The PDK used here is ASAP7 with modified .lib files: the timing, capacitance and power values were changed, while the .lef, .gds and wire RC files are unchanged. All results below are for the modified .lib, and differ from what the original PDK gives.

[src/rtl/dot_product_seq.sv]
// Sequenced multiply-accumulate front-end: folds a stream of signed operand
// pairs into a running sum and emits one dot product per VEC_LEN pairs.
module dot_product_seq #(
  parameter int DATA_WIDTH = 16,
  parameter int ACC_WIDTH  = 2*DATA_WIDTH,
  parameter int VEC_LEN    = 4,
  parameter int CNT_WIDTH  = $clog2(VEC_LEN)+1
) (
  input  logic                         clk,
  input  logic                         rst,
  input  logic                         in_valid,
  output logic                         in_ready,
  input  logic signed [DATA_WIDTH-1:0] in_a,
  input  logic signed [DATA_WIDTH-1:0] in_b,
  input  logic                         in_last,
  output logic                         out_valid,
  input  logic                         out_ready,
  output logic signed [ACC_WIDTH-1:0]  out_data,
  output logic [CNT_WIDTH-1:0]         beat_cnt,
  output logic                         err_last
);

  typedef enum logic {S_FIRST, S_ACC} state_t;

  localparam logic [CNT_WIDTH-1:0] LAST_CNT = CNT_WIDTH'(VEC_LEN-1);

  state_t                         r_state;
  logic signed [ACC_WIDTH-1:0]    r_acc;
  logic signed [ACC_WIDTH-1:0]    r_out_data;
  logic                           r_out_valid;
  logic                           r_err_last;
  logic [CNT_WIDTH-1:0]           r_beat_cnt;

  logic                           w_accept;
  logic                           w_out_take;
  logic                           w_is_last;
  logic signed [2*DATA_WIDTH-1:0] w_prod_full;
  logic signed [ACC_WIDTH-1:0]    w_prod;
  logic signed [ACC_WIDTH-1:0]    w_sum;

  // A stalled result blocks new beats, which freezes the accumulator for free.
  assign in_ready    = !r_out_valid || out_ready;
  assign w_accept    = in_valid && in_ready;
  assign w_out_take  = r_out_valid && out_ready;
  assign w_is_last   = (r_beat_cnt == LAST_CNT);
  assign w_prod_full = in_a * in_b;
  assign w_prod      = ACC_WIDTH'(w_prod_full);
  assign w_sum       = (r_state == S_FIRST) ? w_prod : r_acc + w_prod;

  // NOTE: non-blocking assignments throughout, so a later "set" of
  // r_out_valid in the same edge overrides the earlier "clear" cleanly.
  always_ff @(posedge clk) begin
    if (rst) begin
      r_state     <= S_FIRST;
      r_acc       <= '0;
      r_out_data  <= '0;
      r_out_valid <= 1'b0;
      r_err_last  <= 1'b0;
      r_beat_cnt  <= '0;
    end else begin
      if (w_out_take) begin
        r_out_valid <= 1'b0;
      end
      if (w_accept) begin
        if (in_last != w_is_last) begin
          r_err_last <= 1'b1;
        end
        // The beat count alone frames vectors; in_last only feeds the error flag.
        if (w_is_last) begin
          r_out_data  <= w_sum;
          r_out_valid <= 1'b1;
          r_acc       <= '0;
          r_beat_cnt  <= '0;
          r_state     <= S_FIRST;
        end else begin
          r_acc       <= w_sum;
          r_beat_cnt  <= r_beat_cnt + 1'b1;
          r_state     <= S_ACC;
        end
      end
    end
  end

  assign out_valid = r_out_valid;
  assign out_data  = r_out_data;
  assign beat_cnt  = r_beat_cnt;
  assign err_last  = r_err_last;

endmodule

[config.mk]
export PLATFORM = asap7
export DESIGN_NAME = dot_product_seq
export DESIGN_NICKNAME = d
export VERILOG_FILES = /design/src/rtl/dot_product_seq.sv
export SDC_FILE = /design/constraint.sdc
export NUM_CORES = 1
export LEC_CHECK = 0
export BUFFER_PORTS_ARGS = -buffer_cell BUFx2_ASAP7_75t_R
export CELL_PAD_IN_SITES_DETAIL_PLACEMENT = 1
export CELL_PAD_IN_SITES_GLOBAL_PLACEMENT = 1
export CORE_MARGIN = 1.2
export CORE_UTILIZATION = 54
export CORNER = WC
export DETAILED_ROUTE_END_ITERATION = 10
export PLACE_DENSITY = 0.89
export SLEW_MARGIN = 20
export SYNTH_ARGS = -nofsm -noshare
export SYNTH_HDL_FRONTEND = slang
export SYNTH_SLANG_ARGS = --single-unit
export WC_NLDM_LIB_FILES = /design/modified/asap7sc7p5t_AO_RVT_SS_nldm_211120.lib /design/modified/asap7sc7p5t_INVBUF_RVT_SS_nldm_220122.lib /design/modified/asap7sc7p5t_OA_RVT_SS_nldm_211120.lib /design/modified/asap7sc7p5t_SIMPLE_RVT_SS_nldm_211120.lib /design/modified/asap7sc7p5t_SEQ_RVT_SS_nldm_220123.lib
[constraint.sdc]
# times in ps, capacitances in fF
create_clock -name clk -period 7060 [get_ports clk]
set_input_delay 353 -clock clk [delete_from_list [all_inputs] [get_ports clk]]
set_output_delay 353 -clock clk [all_outputs]
set_load 1 [all_outputs]
[asap7_excerpts/config.mk]
# From asap7/config.mk (excerpt)
# A value set with ?= is a default, which the design's own settings replace.
export DONT_USE_CELLS          = *x1p*_ASAP7* *xp*_ASAP7*
export DONT_USE_CELLS          += SDF* ICG*
export PLACE_DENSITY ?= 0.60
export MIN_ROUTING_LAYER       ?= M2
export MIN_CLK_ROUTING_LAYER   ?= M4
export MAX_ROUTING_LAYER       ?= M7
[asap7_excerpts/tech.lef]
# From asap7/lef/asap7_tech_1x_201209.lef (excerpt)
LAYER M1
  TYPE ROUTING ;
  DIRECTION VERTICAL ;
  PITCH 0.036 ;
  WIDTH 0.018 ;
END M1
LAYER M2
  TYPE ROUTING ;
  DIRECTION HORIZONTAL ;
  WIDTH 0.018 ;
  PITCH 0.045 0.036 ;
END M2
LAYER M3
  TYPE ROUTING ;
  DIRECTION VERTICAL ;
  PITCH 0.036 ;
  WIDTH 0.018 ;
END M3
LAYER M4
  TYPE ROUTING ;
  DIRECTION HORIZONTAL ;
  PITCH 0.048 ;
  WIDTH 0.024 ;
END M4
LAYER M5
  TYPE ROUTING ;
  DIRECTION VERTICAL ;
  PITCH 0.048 ;
  WIDTH 0.024 ;
END M5
LAYER M6
  TYPE ROUTING ;
  DIRECTION HORIZONTAL ;
  PITCH 0.064 ;
  WIDTH 0.032 ;
END M6
LAYER M7
  TYPE ROUTING ;
  DIRECTION VERTICAL ;
  PITCH 0.064 ;
  WIDTH 0.032 ;
  TYPE ROUTING ;
  DIRECTION VERTICAL ;
END M7
# From asap7/lef/asap7sc7p5t_28_R_1x_220121a.lef (excerpt)
SITE asap7sc7p5t
  CLASS CORE ;
  SIZE 0.054 BY 0.270 ;
END asap7sc7p5t
[asap7_excerpts/setRC.tcl]
# From asap7/setRC.tcl (excerpt)
# Resistance in kohm and capacitance in fF, per um of wire. Final timing uses extracted values instead.
set_layer_rc -layer M2 -resistance 4.62311E-02 -capacitance 1.84542E-01
set_layer_rc -layer M3 -resistance 3.63251E-02 -capacitance 1.53955E-01
set_layer_rc -layer M4 -resistance 2.03083E-02 -capacitance 1.89434E-01
set_layer_rc -layer M5 -resistance 1.93005E-02 -capacitance 1.71593E-01
set_layer_rc -layer M6 -resistance 1.18619E-02 -capacitance 1.76146E-01
set_layer_rc -layer M7 -resistance 1.25311E-02 -capacitance 1.47030E-01
set_wire_rc -signal -resistance 3.23151E-02 -capacitance 1.73323E-01
set_wire_rc -clock -resistance 5.13971E-02 -capacitance 1.44549E-01
[asap7_excerpts/modified/cells.lib]
/* Modified .lib (not the original ASAP7 values) */
/* Excerpt of the modified library that the flow read. It holds, for a selection of cell families,
   the type with the most total area after synthesis of the first run. Some cells of the worst setup
   path after layout of the first run are included. Some of that path's arcs have their delay table,
   with only the index points near the path's slews and loads. Where several tables fit an arc's
   edges, the slowest sets its delay; tables that set no delay on this path are left out. Further
   tables are examples, with their first few index points only. Units and nominal conditions, the
   same in each file, are given once. Everything else is left out. */
/* /design/modified/asap7sc7p5t_AO_RVT_SS_nldm_211120.lib (modified) */
library (asap7sc7p5t_AO_RVT_SS_nldm_211120) {
  delay_model : table_lookup;
  capacitive_load_unit (1,ff);
  leakage_power_unit : "1pW";
  time_unit : "1ps";
  voltage_unit : "1V";
  nom_voltage : 0.63;
  lu_table_template (delay_template_7x7_x1) {
    variable_1 : input_net_transition;
    variable_2 : total_output_net_capacitance;
  }
  cell (AO21x1_ASAP7_75t_R) {
    area : 0.08748;
    leakage_power () {
      value : 1053.08;
    }
    pin (Y) {
      direction : output;
      function : "(A1 * A2) + (B)";
      max_capacitance : 46.08;
      timing () {
        related_pin : "A1";
        timing_sense : positive_unate;
        timing_type : combinational;
        cell_fall (delay_template_7x7_x1) {
          index_1 ("20, 40, 80");
          index_2 ("0.72, 1.44");
          values ( \
            "58.3959, 66.3335", \
            "68.6949, 76.6822", \
            "83.9458, 92.2945" \
          );
        }
      }
    }
    pin (A1) {
      direction : input;
      capacitance : 0.535086;
      rise_capacitance : 0.535086;
      fall_capacitance : 0.527342;
    }
    pin (A2) {
      direction : input;
      capacitance : 0.549382;
      rise_capacitance : 0.549135;
      fall_capacitance : 0.549382;
    }
    pin (B) {
      direction : input;
      capacitance : 0.550307;
      rise_capacitance : 0.546355;
      fall_capacitance : 0.550307;
    }
  }
}
/* /design/modified/asap7sc7p5t_INVBUF_RVT_SS_nldm_220122.lib (modified) */
library (asap7sc7p5t_INVBUF_RVT_SS_nldm_211120) {
  lu_table_template (delay_template_7x7_x1) {
    variable_1 : input_net_transition;
    variable_2 : total_output_net_capacitance;
  }
  cell (BUFx2_ASAP7_75t_R) {
    area : 0.0729;
    leakage_power () {
      value : 810.937;
    }
    pin (Y) {
      direction : output;
      function : "A";
      max_capacitance : 92.16;
    }
    pin (A) {
      direction : input;
      capacitance : 0.45585;
      rise_capacitance : 0.45585;
      fall_capacitance : 0.455738;
    }
  }
  cell (BUFx3_ASAP7_75t_R) {
    area : 0.08748;
    pin (Y) {
      direction : output;
      function : "A";
      max_capacitance : 92.16;
      timing () {
        related_pin : "A";
        timing_sense : positive_unate;
        timing_type : combinational;
        cell_fall (delay_template_7x7_x1) {
          index_1 ("80, 160");
          index_2 ("2.88, 5.76, 11.52");
          values ( \
            "79.5469, 88.729, 104.57", \
            "101.56, 111.624, 127.884" \
          );
        }
      }
    }
    pin (A) {
      direction : input;
      capacitance : 0.528936;
      rise_capacitance : 0.52889;
      fall_capacitance : 0.528936;
    }
  }
  cell (INVx1_ASAP7_75t_R) {
    area : 0.04374;
    leakage_power () {
      value : 480.867;
    }
    pin (Y) {
      direction : output;
      function : "!A";
      max_capacitance : 46.08;
      timing () {
        related_pin : "A";
        timing_sense : negative_unate;
        timing_type : combinational;
        cell_rise (delay_template_7x7_x1) {
          index_1 ("20, 40, 80, 160");
          index_2 ("1.44, 2.88, 5.76");
          values ( \
            "32.4467, 47.4913, 77.2795", \
            "43.4584, 59.7874, 89.6618", \
            "58.3224, 80.8769, 114.272", \
            "77.5348, 109.05, 155.878" \
          );
        }
      }
    }
    pin (A) {
      direction : input;
      capacitance : 0.613492;
      rise_capacitance : 0.613492;
      fall_capacitance : 0.612799;
    }
  }
}
/* /design/modified/asap7sc7p5t_OA_RVT_SS_nldm_211120.lib (modified) */
library (asap7sc7p5t_OA_RVT_SS_nldm_211120) {
  lu_table_template (delay_template_7x7_x1) {
    variable_1 : input_net_transition;
    variable_2 : total_output_net_capacitance;
  }
  cell (OA211x2_ASAP7_75t_R) {
    area : 0.11664;
    pin (Y) {
      direction : output;
      function : "(A1 * B * C) + (A2 * B * C)";
      max_capacitance : 92.16;
      timing () {
        related_pin : "C";
        timing_sense : positive_unate;
        timing_type : combinational;
        when : "(A1 * A2 * B)";
        cell_fall (delay_template_7x7_x1) {
          index_1 ("10, 20, 40, 80, 160");
          index_2 ("1.44, 2.88");
          values ( \
            "89.8849, 99.81", \
            "95.2042, 105.146", \
            "106.932, 116.818", \
            "130.722, 140.483", \
            "172.485, 183.018" \
          );
        }
      }
    }
    pin (A1) {
      direction : input;
      capacitance : 0.484194;
      rise_capacitance : 0.481558;
      fall_capacitance : 0.484194;
    }
    pin (A2) {
      direction : input;
      capacitance : 0.515101;
      rise_capacitance : 0.515101;
      fall_capacitance : 0.51462;
    }
    pin (B) {
      direction : input;
      capacitance : 0.390488;
      rise_capacitance : 0.390488;
      fall_capacitance : 0.38513;
    }
    pin (C) {
      direction : input;
      capacitance : 0.401417;
      rise_capacitance : 0.401417;
      fall_capacitance : 0.394048;
    }
  }
  cell (OA21x2_ASAP7_75t_R) {
    area : 0.10206;
    leakage_power () {
      value : 1172.97;
    }
    pin (Y) {
      direction : output;
      function : "(A1 * B) + (A2 * B)";
      max_capacitance : 92.16;
    }
    pin (A1) {
      direction : input;
      capacitance : 0.548915;
      rise_capacitance : 0.543914;
      fall_capacitance : 0.548915;
    }
    pin (A2) {
      direction : input;
      capacitance : 0.580929;
      rise_capacitance : 0.580929;
      fall_capacitance : 0.580095;
    }
    pin (B) {
      direction : input;
      capacitance : 0.568821;
      rise_capacitance : 0.568821;
      fall_capacitance : 0.562335;
    }
  }
}
/* /design/modified/asap7sc7p5t_SIMPLE_RVT_SS_nldm_211120.lib (modified) */
library (asap7sc7p5t_SIMPLE_RVT_SS_nldm_211120) {
  lu_table_template (delay_template_7x7_x1) {
    variable_1 : input_net_transition;
    variable_2 : total_output_net_capacitance;
  }
  power_lut_template (power_template_7x7_x1) {
    variable_1 : input_transition_time;
    variable_2 : total_output_net_capacitance;
  }
  cell (AND2x2_ASAP7_75t_R) {
    area : 0.08748;
    leakage_power () {
      value : 948.553;
    }
    pin (Y) {
      direction : output;
      function : "(A * B)";
      max_capacitance : 92.16;
      timing () {
        related_pin : "B";
        timing_sense : positive_unate;
        timing_type : combinational;
        cell_rise (delay_template_7x7_x1) {
          index_1 ("80, 160, 320");
          index_2 ("1.44, 2.88");
          values ( \
            "80.7756, 90.4783", \
            "101.93, 112.025", \
            "129.203, 140.427" \
          );
        }
      }
      internal_power () {
        related_pin : "B";
        rise_power (power_template_7x7_x1) {
          index_1 ("5, 10, 20");
          index_2 ("1.44, 2.88, 5.76");
          values ( \
            "0.143013, 0.149245, 0.154779", \
            "0.141264, 0.147083, 0.152769", \
            "0.137607, 0.142996, 0.148364" \
          );
        }
      }
    }
    pin (A) {
      direction : input;
      capacitance : 0.478821;
      rise_capacitance : 0.478821;
      fall_capacitance : 0.467755;
    }
    pin (B) {
      direction : input;
      capacitance : 0.524715;
      rise_capacitance : 0.52418;
      fall_capacitance : 0.524715;
    }
  }
  cell (FAx1_ASAP7_75t_R) {
    area : 0.20412;
    leakage_power () {
      value : 1408.29;
    }
    pin (CON) {
      direction : output;
      function : "(!A * !B) + (!A * !CI) + (!B * !CI)";
      max_capacitance : 46.08;
      internal_power () {
        related_pin : "CI";
        when : "(!A * B)";
        rise_power (power_template_7x7_x1) {
          index_1 ("5, 10, 20");
          index_2 ("0.72, 1.44");
          values ( \
            "0.15747, 0.15803", \
            "0.15651, 0.157478", \
            "0.154071, 0.155278" \
          );
        }
      }
    }
    pin (SN) {
      direction : output;
      function : "(A * B * !CI) + (A * !B * CI) + (!A * B * CI) + (!A * !B * !CI)";
      max_capacitance : 46.08;
      timing () {
        related_pin : "A";
        timing_sense : positive_unate;
        timing_type : combinational;
        when : "(!B * CI)";
        cell_rise (delay_template_7x7_x1) {
          index_1 ("80, 160");
          index_2 ("0.72, 1.44, 2.88");
          values ( \
            "96.2492, 125.553, 181.433", \
            "115.684, 147.832, 207.268" \
          );
        }
      }
    }
    pin (A) {
      direction : input;
      capacitance : 1.91682;
      rise_capacitance : 1.91682;
      fall_capacitance : 1.91306;
    }
    pin (B) {
      direction : input;
      capacitance : 2.09734;
      rise_capacitance : 2.09618;
      fall_capacitance : 2.09734;
    }
    pin (CI) {
      direction : input;
      capacitance : 1.59155;
      rise_capacitance : 1.58631;
      fall_capacitance : 1.59155;
    }
  }
  cell (NAND2x1_ASAP7_75t_R) {
    area : 0.08748;
    leakage_power () {
      value : 367.164;
    }
    pin (Y) {
      direction : output;
      function : "(!A) + (!B)";
      max_capacitance : 46.08;
      timing () {
        related_pin : "A";
        timing_sense : negative_unate;
        timing_type : combinational;
        cell_rise (delay_template_7x7_x1) {
          index_1 ("5, 10, 20");
          index_2 ("0.72, 1.44, 2.88");
          values ( \
            "17.3606, 22.8654, 33.6431", \
            "19.2676, 24.8196, 35.6421", \
            "23.3705, 28.8889, 39.7117" \
          );
        }
      }
    }
    pin (A) {
      direction : input;
      capacitance : 1.09138;
      rise_capacitance : 1.09138;
      fall_capacitance : 1.05306;
    }
    pin (B) {
      direction : input;
      capacitance : 1.09084;
      rise_capacitance : 1.09074;
      fall_capacitance : 1.09084;
    }
  }
  cell (NOR2x1_ASAP7_75t_R) {
    area : 0.08748;
    leakage_power () {
      value : 662.74;
    }
    pin (Y) {
      direction : output;
      function : "(!A * !B)";
      max_capacitance : 46.08;
      timing () {
        related_pin : "A";
        timing_sense : negative_unate;
        timing_type : combinational;
        cell_rise (delay_template_7x7_x1) {
          index_1 ("5, 10");
          index_2 ("0.72, 1.44");
          values ( \
            "15.0603, 20.0824", \
            "16.8229, 21.8823" \
          );
        }
      }
    }
    pin (A) {
      direction : input;
      capacitance : 0.799174;
      rise_capacitance : 0.776128;
      fall_capacitance : 0.799174;
    }
    pin (B) {
      direction : input;
      capacitance : 0.812306;
      rise_capacitance : 0.812306;
      fall_capacitance : 0.810841;
    }
  }
  cell (OR2x2_ASAP7_75t_R) {
    area : 0.08748;
    leakage_power () {
      value : 1181.16;
    }
    pin (Y) {
      direction : output;
      function : "(A) + (B)";
      max_capacitance : 92.16;
    }
    pin (A) {
      direction : input;
      capacitance : 0.55818;
      rise_capacitance : 0.548279;
      fall_capacitance : 0.55818;
    }
    pin (B) {
      direction : input;
      capacitance : 0.574449;
      rise_capacitance : 0.574449;
      fall_capacitance : 0.573262;
    }
  }
  cell (OR5x1_ASAP7_75t_R) {
    area : 0.11664;
    pin (Y) {
      direction : output;
      function : "(A) + (B) + (C) + (D) + (E)";
      max_capacitance : 46.08;
      timing () {
        related_pin : "C";
        timing_sense : positive_unate;
        timing_type : combinational;
        cell_fall (delay_template_7x7_x1) {
          index_1 ("20, 40, 80");
          index_2 ("2.88, 5.76");
          values ( \
            "115.759, 139.498", \
            "120.231, 143.896", \
            "128.784, 152.391" \
          );
        }
      }
    }
    pin (A) {
      direction : input;
      capacitance : 0.570008;
      rise_capacitance : 0.570008;
      fall_capacitance : 0.567552;
    }
    pin (B) {
      direction : input;
      capacitance : 0.512992;
      rise_capacitance : 0.505634;
      fall_capacitance : 0.512992;
    }
    pin (C) {
      direction : input;
      capacitance : 0.511169;
      rise_capacitance : 0.50159;
      fall_capacitance : 0.511169;
    }
    pin (D) {
      direction : input;
      capacitance : 0.512679;
      rise_capacitance : 0.501396;
      fall_capacitance : 0.512679;
    }
    pin (E) {
      direction : input;
      capacitance : 0.556571;
      rise_capacitance : 0.54412;
      fall_capacitance : 0.556571;
    }
  }
  cell (XNOR2x2_ASAP7_75t_R) {
    area : 0.16038;
    leakage_power () {
      value : 2263.17;
    }
    pin (Y) {
      direction : output;
      function : "(A * B) + (!A * !B)";
      max_capacitance : 92.16;
      timing () {
        related_pin : "B";
        timing_sense : negative_unate;
        timing_type : combinational;
        when : "!A";
        cell_rise (delay_template_7x7_x1) {
          index_1 ("20, 40");
          index_2 ("2.88, 5.76, 11.52, 23.04");
          values ( \
            "54.6108, 64.7387, 84.3219, 123.145", \
            "60.5258, 70.7908, 90.2799, 129.107" \
          );
        }
      }
    }
    pin (A) {
      direction : input;
      capacitance : 0.766862;
      rise_capacitance : 0.76617;
      fall_capacitance : 0.766862;
    }
    pin (B) {
      direction : input;
      capacitance : 0.729972;
      rise_capacitance : 0.729972;
      fall_capacitance : 0.657601;
    }
  }
}
/* /design/modified/asap7sc7p5t_SEQ_RVT_SS_nldm_220123.lib (modified) */
library (asap7sc7p5t_SEQ_RVT_SS_nldm_220123) {
  lu_table_template (delay_template_7x7) {
    variable_1 : input_net_transition;
    variable_2 : total_output_net_capacitance;
  }
  power_lut_template (passive_power_template_7x1) {
    variable_1 : input_transition_time;
  }
  cell (DFFHQNx1_ASAP7_75t_R) {
    area : 0.2916;
    leakage_power () {
      value : 1888.94;
    }
    pin (QN) {
      direction : output;
      function : "IQN";
      max_capacitance : 46.08;
      timing () {
        related_pin : "CLK";
        timing_sense : non_unate;
        timing_type : rising_edge;
        cell_rise (delay_template_7x7) {
          index_1 ("5, 10");
          index_2 ("0.72, 1.44, 2.88");
          values ( \
            "108.163, 120.159, 139.803", \
            "111, 122.988, 142.642" \
          );
        }
      }
    }
    pin (CLK) {
      direction : input;
      capacitance : 0.35731;
      rise_capacitance : 0.357254;
      fall_capacitance : 0.35731;
      internal_power () {
        when : "(!D * !QN)";
        fall_power (passive_power_template_7x1) {
          index_1 ("5, 10");
          values ( \
            "0.631823, 0.628879" \
          );
        }
      }
    }
    pin (D) {
      direction : input;
      capacitance : 0.419781;
      rise_capacitance : 0.419781;
      fall_capacitance : 0.414926;
    }
    ff (IQN,IQNN) {
      clocked_on : "CLK";
      next_state : "!D";
    }
  }
}
(results with the modified .lib)
# ---- After elaboration in Yosys (flattened, before gate mapping)
# Cells that the tools add are included.
# W data, S select, Z words.
dict set report totals {
  register_bits 70
  output_inout_bits 38
  word_cells 24
  in_bits 37
}
dict set report op_classes {
  n_mul 1
  n_mux 7
  n_reduce_logical 6
  n_eq_ne 2
  addsub 2
}
# cell count
set op_table {}
lappend op_table {{$mux W32} 2}
lappend op_table {{$add A32 B32 Y32} 1}
lappend op_table {{$mul A16 B16 Y32} 1}
lappend op_table {{$mux W1} 4}
lappend op_table {{$reduce_and A2 Y1} 2}
lappend op_table {{$add A3 B1 Y3 const B} 1}
lappend op_table {{$eq A3 B2 Y1 const B} 1}
lappend op_table {{$mux W3} 1}
lappend op_table {{$logic_and A1 B1 Y1} 2}
lappend op_table {{$logic_not A1 Y1} 1}
lappend op_table {{$logic_or A1 B1 Y1} 1}
lappend op_table {{$ne A1 B1 Y1} 1}

# ---- Depth between registers and ports, before layout
# Gate-level depths: netlist of the first run.
dict set report depth {
  depth_word 4
  ltp_mapped 35
  mapped_depth_nobuf 31
}

# ---- Least setup slack after synthesis of the first run
# Ideal clock, no wire load.
dict set report synth_timing {
  path_kind {input -> register}
  start {input port in_a[0]}
  end {register r_acc[30]}
  t_arrival_ps 3077.0
  n_path_buf 5
  setup_slack_ps 3967.9
  stages 32
  path_cell_list {BUFx6f > BUFx2 > BUFx2 > AND2x2 > FAx1 > INVx1 > FAx1 > BUFx2 > NOR2x1 > AND2x2 > FAx1 > XOR2x2 > FAx1 > FAx1 > INVx1 > MAJx2 > AO211x2 > AO21x1 > AO21x1 > AO21x1 > AOI221x1 > OA31x2 > AO21x1 > XNOR2x2 > OR2x2 > AO32x2 > MAJx2 > MAJx2 > AO32x1 > OR4x1 > AO32x1 > BUFx3}
}
dict set report synth_between {
  elab_chain_cells 4
}
# element line_no
set synth_lines {}
lappend synth_lines {{start: declaration} 13} ;# input logic signed [DATA_WIDTH-1:0] in_a,
lappend synth_lines {{$mul A16 B16 Y32 (*)} 46} ;# assign w_prod_full = in_a * in_b;
lappend synth_lines {{$add A32 B32 Y32} 48} ;# assign w_sum = (r_state == S_FIRST) ? w_prod : r_acc + w_prod;
lappend synth_lines {{$mux W32 (*)} 48}
lappend synth_lines {{$mux W32 (*)} 69} ;# if (w_is_last) begin
lappend synth_lines {{end signal: assignment} 76} ;# r_acc <= w_sum;
lappend synth_lines {{end: declaration} 28} ;# logic signed [ACC_WIDTH-1:0] r_acc;
# Mark *: on every way between the ends. The rest lies on a longest branch, timed or not.
# A chain may end at the register's enable or synchronous reset.

# ---- Worst setup path after layout of the first run
dict set report layout_timing {
  start {input port in_b[1]}
  end {register r_out_data[31], in the netlist out_data[31]}
}
dict set report layout_between {
  elab_chain_cells 3
}
# element line_no
set layout_lines {}
lappend layout_lines {{start: declaration} 14} ;# input logic signed [DATA_WIDTH-1:0] in_b,
lappend layout_lines {{$mul A16 B16 Y32 (*)} 46}
lappend layout_lines {{$add A32 B32 Y32} 48}
lappend layout_lines {{$mux W32 (*)} 48}
lappend layout_lines {{end signal: assignment} 70} ;# r_out_data <= w_sum;
lappend layout_lines {{end: declaration} 29} ;# logic signed [ACC_WIDTH-1:0] r_out_data;
# Marked as above.

# ---- Use of the excerpt's cells after synthesis of the first run
# cell_type count total_area_um2
set synth_cell_usage {}
lappend synth_cell_usage {FAx1 234 47.764}
lappend synth_cell_usage {AND2x2 312 27.294}
lappend synth_cell_usage {DFFHQNx1 70 20.412}
lappend synth_cell_usage {XNOR2x2 127 20.368}
lappend synth_cell_usage {INVx1 464 20.295}
lappend synth_cell_usage {NAND2x1 92 8.048}
lappend synth_cell_usage {BUFx2 108 7.873}
lappend synth_cell_usage {NOR2x1 77 6.736}
lappend synth_cell_usage {AO21x1 76 6.648}
lappend synth_cell_usage {OA21x2 53 5.409}
lappend synth_cell_usage {OR2x2 50 4.374}
lappend synth_cell_usage {OA211x2 28 3.266}
lappend synth_cell_usage {OR5x1 7 0.816}
lappend synth_cell_usage {BUFx3 6 0.525}
lappend synth_cell_usage {{types not in the excerpt (30)} 439 57.154}
lappend synth_cell_usage {{all cells} 2143 236.983}

# ---- Slew, load and delay along the final worst setup path of the first run
# Extracted parasitics: loads include the wires, and delays are computed at the effective capacitance, not at the whole load.
dict set report layout_launch {
  path_kind {input -> register}
  port_arrival_ps 353.0
}
# cell_type pins edge_in_out wire_delay_in_ps input_slew_ps fanout load_fF cell_delay_ps
set layout_path_arcs {}
lappend layout_path_arcs {BUFx2 A->Y rise->rise 0.0 0.1 22 17.08 110.7}
lappend layout_path_arcs {AND2x2 B->Y rise->rise 4.6 209.8 1 1.99 114.3}
lappend layout_path_arcs {FAx1 A->SN rise->fall 0.1 47.2 1 1.19 115.8}
lappend layout_path_arcs {BUFx3 A->Y fall->fall 0.1 87.7 7 5.63 90.2}
lappend layout_path_arcs {INVx1 A->Y fall->rise 0.4 45.0 5 4.27 76.9}
lappend layout_path_arcs {XNOR2x2 A->Y rise->fall 0.2 114.7 2 1.40 80.2}
lappend layout_path_arcs {XOR2x2 A->Y fall->rise 0.1 21.0 1 2.23 58.8}
lappend layout_path_arcs {FAx1 A->SN rise->fall 0.2 27.0 1 1.06 103.2}
lappend layout_path_arcs {INVx1 A->Y fall->rise 0.1 81.1 1 2.00 67.4}
lappend layout_path_arcs {FAx1 A->SN rise->rise 0.1 82.3 3 2.70 174.7}
lappend layout_path_arcs {AOI211x1 A2->Y rise->fall 0.3 199.8 1 0.57 106.6}
lappend layout_path_arcs {OA211x2 C->Y fall->fall 0.1 109.6 1 1.03 143.3}
lappend layout_path_arcs {{[8 not listed]} -- -- -- -- -- -- --}
lappend layout_path_arcs {AO21x1 A2->Y rise->rise 0.1 44.3 2 1.83 74.8}
lappend layout_path_arcs {AOI221x1 A1->Y rise->fall 0.2 57.6 1 1.19 74.3}
lappend layout_path_arcs {OA31x2 A3->Y fall->fall 0.1 83.4 5 3.51 97.0}
lappend layout_path_arcs {AO21x1 A1->Y fall->fall 0.4 50.1 1 0.75 72.9}
lappend layout_path_arcs {XNOR2x2 B->Y fall->rise 0.1 27.8 10 8.73 76.3}
lappend layout_path_arcs {XNOR2x2 B->Y rise->fall 0.7 76.1 7 5.18 84.9}
lappend layout_path_arcs {OR4x1 C->Y fall->fall 0.7 43.8 2 2.22 97.5}
lappend layout_path_arcs {AO211x2 A2->Y fall->fall 0.3 50.6 1 0.53 71.4}
lappend layout_path_arcs {OA211x2 C->Y fall->fall 0.0 22.2 1 0.67 91.1}
lappend layout_path_arcs {OR5x1 C->Y fall->fall 0.0 32.0 4 3.58 124.1}
lappend layout_path_arcs {AND4x1 C->Y fall->fall 0.2 74.9 1 0.82 71.9}
lappend layout_path_arcs {OR3x1 B->Y fall->fall 0.1 29.4 1 0.48 60.1}
dict set report layout_path_end {
  t_arrival_ps 3230.6
  required_time_ps 7202.8
  setup_slack_ps 3972.3
}

(results with the modified .lib)
==> results of run 1 <==
==> area by class of cell <==
class / instances / area, um2 / area share [%]
multi-input combinational: 1489 / 187 / 76.8
sequential: 70 / 20.4 / 8.38
inverter: 465 / 20.4 / 8.38
timing repair buffer: 126 / 9.55 / 3.92
tap: 154 / 4.49 / 1.84
clock buffer: 12 / 1.50 / 0.616
clock inverter: 2 / 0.146 / 0.0598
==> through the flow <==
step | hold WS (ps) | cells
floorplan | 126 | 2143
global placement | 130 | 2277
detailed placement | 130 | 2294
CTS | 132 | 2308
global route | 137 | 2318
finish | 132 | 2318
==> layout by cell type, fill, tap and decap left out, types with 2 or more instances in the layout <==
cell type,netlist,final
AND2x2,312,312
AND3x1,43,43
AND4x1,25,25
AND5x1,6,6
AO211x2,6,6
AO21x1,76,76
AO21x2,4,4
AO221x1,11,11
AO22x1,4,4
AO31x2,6,6
AO32x1,10,10
AOI211x1,10,10
AOI21x1,22,22
AOI221x1,5,5
AOI22x1,6,6
BUFx10,0,2
BUFx2,108,101
BUFx3,6,25
BUFx4,0,9
DFFHQNx1,70,69
FAx1,234,234
INVx1,464,462
INVx3,0,4
MAJx2,52,52
NAND2x1,92,92
NAND3x1,7,7
NOR2x1,77,77
NOR3x1,9,9
OA211x2,28,28
OA21x2,53,53
OA22x2,8,8
OA31x2,5,5
OAI21x1,15,15
OAI22x1,33,33
OR2x2,50,50
OR3x1,44,44
OR4x1,28,28
OR5x1,7,7
XNOR2x2,127,127
XOR2x2,71,71
==> how the worst max path moves through the flow <==
stage,startpoint,slack (ps),endpoint,cells past startpoint
4_1_cts,in_b[2],3971,out_data[31],32
2_1_floorplan,in_a[0],3968,r_acc[30],32
6_report,in_b[1],3972,out_data[31],32
3_5_place_dp,in_b[2],3818,out_data[31],32
3_3_place_gp,in_b[2],3882,out_data[31],32
5_1_grt,in_a[0],3859,out_data[31],31
==> flip-flops by register name (all words and copies together), names as in the netlist <==
register / cells
out_data: 32
r_acc: 32
beat_cnt: 3
err_last: 1
out_valid: 1
r_state: 1
==> per-layer routing <==
layer  global-route usage, %  vias up  routed length, um
M3                      26.5      870               2830
M4                      1.36       68                435
M5                      1.56        2                 77
M7                         0        -                  0
M2                      26.6     9918               1860
M1                         -     6190                  -
M6                         0        0                  2
==> worst max-delay path, delay by kind of cell <==
family,cells,cell delay [ps]
AOI/OAI and AO/OA,13,1169
adders and majority gates,5,534
and+or+nand+nor,5,468
buffers and inverters,5,396
xor gates and xnor gates,4,300
==> logic make-up (layout without fill, tap and decap cells) <==
group | count (synthesis) | count (layout)
xor+xnor | 198 | 198
simple gates | 700 | 700
buf+inv | 584 | 605
fa+ha+maj | 286 | 286
flops | 70 | 70
compound gates | 305 | 305
==> out/qor.csv, run 1 <==
metric;value;unit
status;finished clean;
r2r-end;out_data[31];
vias;17000;
hold_class;reg -> reg;
grt_use_total;11.7;%
drt-initial-drc-count;414;
portBuffers;74;
die-area;545;um2
seq_area_frac_synth;8.61;%
fmax;0.324;GHz
wl_per_cell;2.24;um
synth_ff_type;DFFHQNx1;
syn_inst;2143;
r2r_cells;16;
skew;8.30;ps
finish.utilization;56.1;%
insertedDiodeCount;0;
synth_fp_nets;2414;
slew_headroom;21.5;%
clk_latency;147;ps
cts.sinks;70;
htree_levels;3;
synth.ff_latch_count;70;
layout-area-overhead-vs-synth;2.84;%
cpPeakStageDelay;175;ps
cts_buffers;9;
placed_area;241;um2
synthTopCellsByArea;FAx1, AND2x2, DFFHQNx1, XNOR2x2, INVx1;
synthTopCellsByCount;INVx1, AND2x2, FAx1;
critPathMaxFanout;22;
yosysTopAreaCellShare;20.2;%
dpl.hpwl;4420;um
hold_start;out_data[5];
nets;2432;
via_per_inst;7.35;
synthXorXnorAreaFrac;13.4;%
io_pins;75;
holdBufCountCts;0;
crit_path_start_kind;input pin;
final_max_slew_viol_count;0;
timing.rr.start;r_acc[0];
ant_nets;0;
grt_max_degree;36;
syn_area;237;um2
cts-root-buf;BUFx4;
yosys.area.top_type;FAx1;
cts_resized;0;
final_hold_viol_count;0;
grt_pass1_wl;8450;um
ys_async_sr_fraction;0;%
yosysMostFrequentCell;INVx1;
core;434;um2
drc;0;
yosysWarnings;1;
end_kind;register;
fillers;3355;
grt_setup_unrepaired;false;
crit_slowest_cell;FAx1;
cp.required;7203;ps
rows;77;
grt_overflow;0;
synth_fa_ha_area_share;23.0;%
firstDrtPassIters;4;
grt_pass1_vias;17000;
die_x;23.3;um
setup_tns;0;ps
postLayoutCellArea;244;um2
hold_depth;1;
clkSlewWorstSetupHoldPaths;46;ps
max-cap-violations;0;
yosys.area_share.simple;26.8;%
synth_compound_area_share;15.7;%
wirelength;5200;um
final_layout_size_suffix_gt1_share;40.2;%
chipHeight;23.3;um
period_share;43.7;%
dp_worst_setup_slack;3818;ps
clock_path_buffers;2;
criticalPathCategory;in -> reg;
cp.arrival;3231;ps
reg2reg_slack;5519;ps
worstHoldEndpoint;out_data[5];
finalSetupViolations;0;
place_congestion;0.606;
period_needed;3088;ps
synth_comb_area_leader;simple AND/OR/NAND/NOR gates;
setup_ws;3972;ps
tightest_slew;251;ps
cts_setup_buffers;0;
avgSynthCellArea;0.111;um2
cts_tree;done;
synth.distinct_cells;44;
start_util;54.5;%
Power of run 1 is left out: the tool's default activity adds up to more than one toggle a clock period on the data nets, which glitch-free logic cannot reach.
==> inputs of run 2 (changes only) <==
--- a/config.mk
+++ b/config.mk
@@ -9,10 +9,10 @@
 export CELL_PAD_IN_SITES_DETAIL_PLACEMENT = 1
 export CELL_PAD_IN_SITES_GLOBAL_PLACEMENT = 1
 export CORE_MARGIN = 1.2
-export CORE_UTILIZATION = 54
+export CORE_UTILIZATION = 50
 export CORNER = WC
 export DETAILED_ROUTE_END_ITERATION = 10
-export PLACE_DENSITY = 0.89
+export PLACE_DENSITY = 0.83
 export SLEW_MARGIN = 20
 export SYNTH_ARGS = -nofsm -noshare
 export SYNTH_HDL_FRONTEND = slang
==> constraint.sdc (replaced) <==
# times in ps, capacitances in fF
create_clock -name clk -period 3160 [get_ports clk]
set_input_delay 158 -clock clk [delete_from_list [all_inputs] [get_ports clk]]
set_output_delay 158 -clock clk [all_outputs]
set_load 1 [all_outputs]
(results with the modified .lib)
==> out/qor.csv, run 2 (synthesis gave the netlist of run 1 again) <==
metric;value;unit;change
status;finished clean;;
layout-area-overhead-vs-synth;3.18;%;
grt_setup_unrepaired;false;;
start_util;50.5;%;-4.0 points
hold_class;in -> reg;;
wirelength;4970;um;-4.5%
core;469;um2;+7.9%
cts_resized;0;;unchanged
skew;5.99;ps;-2.31 ps
clkSlewWorstSetupHoldPaths;32;ps;-15 ps
crit_path_start_kind;input pin;;
firstDrtPassIters;4;;unchanged
cts_buffers;9;;unchanged
final_layout_size_suffix_gt1_share;40.1;%;-0.055 points
cpPeakStageDelay;221;ps;+46 ps
max-cap-violations;0;;unchanged
dr_wl_m3;2610;um;-7.8%
fmax;0.344;GHz;
holdBufCountCts;0;;unchanged
dpl.hpwl;4230;um;-4.4%
die-area;584;um2;+7.2%
drc;0;;unchanged
drt-initial-drc-count;348;;-16%
clk_latency;123;ps;-24 ps
via_per_inst;7.20;;-2.1%
critPathMaxFanout;22;;unchanged
cts-root-buf;BUFx8;;
cts.sinks;70;;unchanged
vias;16700;;-2.0%
path_delay_family;compound AO/OA/AOI/OAI gates;;
die_x;24.2;um;+3.5%
final_hold_viol_count;0;;unchanged
wl_m4;391;um;-10%
chipHeight;24.2;um;+3.5%
setup_ws;254;ps;-3718 ps
grt_pass1_wl;8160;um;-3.4%
cp.required;3276;ps;-3926 ps
final_common_cell;INVx1;;
slew_headroom;24.6;%;+3.2 points
ant_nets;0;;unchanged
portBuffers;74;;unchanged
final_max_slew_viol_count;0;;unchanged
period_needed;2906;ps;
grt_pass1_vias;16600;;-2.3%
hold_depth;3;;+2
grt_use_total;10.4;%;-1.3 points
dp_worst_setup_slack;142;ps;-3676 ps
cts_tree;done;;
critPathBufInv;4;;-1
cp.depth;31;;-3.1%
cp.arrival;3022;ps;-209 ps
tightest_slew;241;ps;-10.1 ps
place_congestion;0.599;;-1.2%
finalSetupViolations;0;;unchanged
cts_setup_buffers;0;;unchanged
rows;80;;+3.9%
crit_slowest_cell;FAx1;;
r2r_cells;16;;unchanged
wl_m2;1920;um;+3.0%
hold_ws;116;ps;-16.4 ps
criticalPathCategory;in -> reg;;
clock_path_buffers;2;;unchanged
setup_tns;0;ps;unchanged
io_pins;75;;unchanged
wl_per_cell;2.14;um;-4.7%
fillers;3475;;+3.6%
grt_overflow;0;;unchanged
htree_levels;3;;unchanged
final_cell_mix;INVx1, AND2x2, FAx1;;
period_share;92.0;%;
end_kind;register;;
nets;2429;;-0.12%
grt_max_degree;39;;+8.3%
insertedDiodeCount;0;;unchanged
-- run 2: changes by cell type in the layout (fill, tap and decap cells not counted) --
cell,before,now
BUFx3,25,24
BUFx8,1,9
INVx2,1,3
BUFx6f,0,2
BUFx4,9,0
BUFx2,101,98
INVx3,4,2
BUFx10,2,3
-- run 2: routing by layer --
metal | global-route usage (%) | part of all wire, %
M2 | 24.9 | 39
M3 | 22.7 | 52
M4 | 1.21 | 7.9
M5 | 1.12 | 1.0
M6 | 0 | 0
M7 | 0 | 0
-- run 2: cell type report --
class	instances	area [um2]	area share, %
clock buffers	13	2.26	0.924
clock inverters	2	0.117	0.0477
inverters	465	20.4	8.35
multi-input cells	1489	187	76.5
flip-flops and latches	70	20.4	8.35
well taps	160	4.67	1.91
repair buffers	123	9.46	3.87
-- run 2: path summary, 6_finish.rpt --
check              startpoint            to  slack, ps
setup reg to reg     r_acc[0]     r_acc[30]       1621
hold reg to reg   out_data[6]   out_data[6]        131
setup / recovery      in_b[1]  out_data[31]        254
hold / removal      out_ready     out_valid        116
-- run 2: tightest hold or removal path: stages --
cell and delay (ps):
BUFx2 30, OR2x2 48, AOI21x1 33
-- run 2: metrics by stage --
stage	instances	cell area (um2)	utilization [%]
final	2322	245	52.1
after global routing	2322	245	52.1
after CTS	2309	243	51.9
after detailed placement	2294	241	51.4
after global placement	2282	240	51.2
after floorplan	2143	237	-
Power of run 2 is left out for the same reason.
==> inputs of run 3 (changes only) <==
--- a/config.mk
+++ b/config.mk
@@ -5,14 +5,15 @@
 export SDC_FILE = /design/constraint.sdc
 export NUM_CORES = 1
 export LEC_CHECK = 0
+export ABC_AREA = 1
 export BUFFER_PORTS_ARGS = -buffer_cell BUFx2_ASAP7_75t_R
 export CELL_PAD_IN_SITES_DETAIL_PLACEMENT = 1
 export CELL_PAD_IN_SITES_GLOBAL_PLACEMENT = 1
 export CORE_MARGIN = 1.2
-export CORE_UTILIZATION = 50
+export CORE_UTILIZATION = 30
 export CORNER = WC
 export DETAILED_ROUTE_END_ITERATION = 10
-export PLACE_DENSITY = 0.83
+export PLACE_DENSITY_LB_ADDON = 0.3
 export SLEW_MARGIN = 20
 export SYNTH_ARGS = -nofsm -noshare
 export SYNTH_HDL_FRONTEND = slang
(results with the modified .lib)
==> out/qor.csv, run 3 <==
metric;value;unit;change
chipHeight;29.5;um;+22%
final_max_slew_viol_count;0;;unchanged
cp.required;3247;ps;-29 ps
cts_tree;done;;
grt_use_total;7.00;%;-3.4 points
final_layout_size_suffix_gt1_share;21.7;%;-18 points
final_cell_mix;INVx1, NOR2x1, FAx1;;
yosysMostFrequentCell;INVx1;;
synthTopCellsByCount;INVx1, NOR2x1, FAx1;;
status;finished clean;;
tightest_slew;229;ps;-11.9 ps
grt_pass1_vias;14800;;-11%
cts-root-buf;BUFx8;;
seq_area_frac_synth;9.23;%;+0.62 points
rows;99;;+24%
layout-area-overhead-vs-synth;6.46;%;
slew_headroom;28.3;%;+3.7 points
final_hold_viol_count;0;;unchanged
ys_async_sr_fraction;0;%;unchanged
yosysTopAreaCellShare;21.6;%;+1.5 points
r2r_cells;27;;+11
cts_resized;0;;unchanged
synth_fp_nets;2349;;-2.7%
clock_path_buffers;2;;unchanged
setup_tns;0;ps;unchanged
synth.ff_latch_count;70;;unchanged
synth_compound_area_share;9.07;%;-6.7 points
cpMostUsedCell;INVx1;;
crit_path_start_kind;input pin;;
synth_ff_type;DFFHQNx1;;
cpPeakStageDelay;163;ps;-58 ps
critPathBufInv;12;;+8
synth_fa_ha_area_share;22.4;%;-0.59 points
fmax;0.373;GHz;+8.5%
period_needed;2678;ps;-228 ps
synth_comb_area_leader;simple AND/OR/NAND/NOR gates;;
clkSlewWorstSetupHoldPaths;34;ps;+3 ps
dpl.hpwl;4420;um;+4.5%
finalSetupViolations;0;;unchanged
place_congestion;0.580;;-3.2%
cp.depth;39;;+26%
cts_buffers;9;;unchanged
avgSynthCellArea;0.106;um2;-3.8%
drc;0;;unchanged
crit_slowest_cell;FAx1;;
cts_setup_buffers;0;;unchanged
synthTopCellsByArea;FAx1, NOR2x1, INVx1, XOR2x2, DFFHQNx1;;
grt_overflow;0;;unchanged
nets;2423;;-0.25%
io_pins;75;;unchanged
yosysWarnings;1;;unchanged
ant_nets;0;;unchanged
holdBufCountCts;0;;unchanged
grt_max_degree;26;;-33%
skew;7.18;ps;+1.19 ps
synth.distinct_cells;41;;-6.8%
start_util;30.6;%;-20 points
clk_latency;124;ps;about the same
die_x;29.5;um;+22%
drt-initial-drc-count;302;;-13%
wl_per_cell;2.06;um;-3.8%
yosys.area_share.simple;34.0;%;+7.2 points
via_per_inst;6.14;;-15%
path_delay_family;buffers and inverters;;
final_common_cell;INVx1;;
htree_levels;3;;unchanged
die-area;873;um2;+49%
core;723;um2;+54%
hold_class;in -> reg;;
criticalPathCategory;in -> reg;;
wirelength;4950;um;-0.34%
insertedDiodeCount;0;;unchanged
syn_inst;2078;;-3.0%
cts.sinks;70;;unchanged
hold_depth;3;;unchanged
synthXorXnorAreaFrac;11.9;%;-1.5 points
syn_area;221;um2;-6.7%
period_share;84.7;%;-7.2 points
cp.arrival;2766;ps;-257 ps
portBuffers;74;;unchanged
firstDrtPassIters;4;;unchanged
grt_setup_unrepaired;false;;
yosys.area.top_type;FAx1;;
end_kind;register;;
critPathMaxFanout;8;;-64%
max-cap-violations;0;;unchanged
grt_pass1_wl;7900;um;-3.3%
vias;14800;;-12%
## run 3: metrics by stage
step	std cells	util (%)	setup WS (ps)	instance area, um2	hold slack, ps
3_3_place_gp	2375	32.1	332	232	132
2_1_floorplan	2078	-	597	221	126
4_1_cts	2399	32.5	452	235	98.5
6_report	2405	32.5	482	235	102
3_5_place_dp	2383	32.2	312	233	132
5_1_grt	2405	32.5	300	235	98.4
## run 3: path summary, 6_finish.rpt
kind	from	to	slack (ps)
worst max register to register	r_acc[0]	r_acc[26]	1986
worst min register to register	out_data[27]	out_data[27]	133
worst max-delay path	in_b[11]	r_acc[31]	482
worst min-delay path	out_ready	out_valid	102
## run 3: logic make-up after synthesis
group,after synthesis
AND/OR/NAND/NOR,802
buffers and inverters,616
adder cells (fa/ha/maj),248
AO/OA/AOI/OAI,179
XOR/XNOR,163
flip-flops,70
## run 3: worst min-delay path, stage by stage
cell and delay, ps:
BUFx2 30, NOR2x1 16, OA21x2 56
## run 3: layout make-up
class / instances / area (um2)
Timing Repair Buffer: 125 / 9.91
Clock buffer: 9 / 1.57
Inverter: 554 / 24.6
Tap cell: 248 / 7.23
Clock inverter: 7 / 0.569
Multi-Input combinational cell: 1392 / 171
Fill cell: 4486 / 488
Sequential cell: 70 / 20.4
## run 3: layer usage
metal  wire length [um]  global-route usage [%]
M3                 2360                    14.1
M7                    0                       0
M2                 2280                    18.4
M4                  268                   0.794
M6                    0                       0
M5                   35                   0.659
Power of run 3 is left out for the same reason.
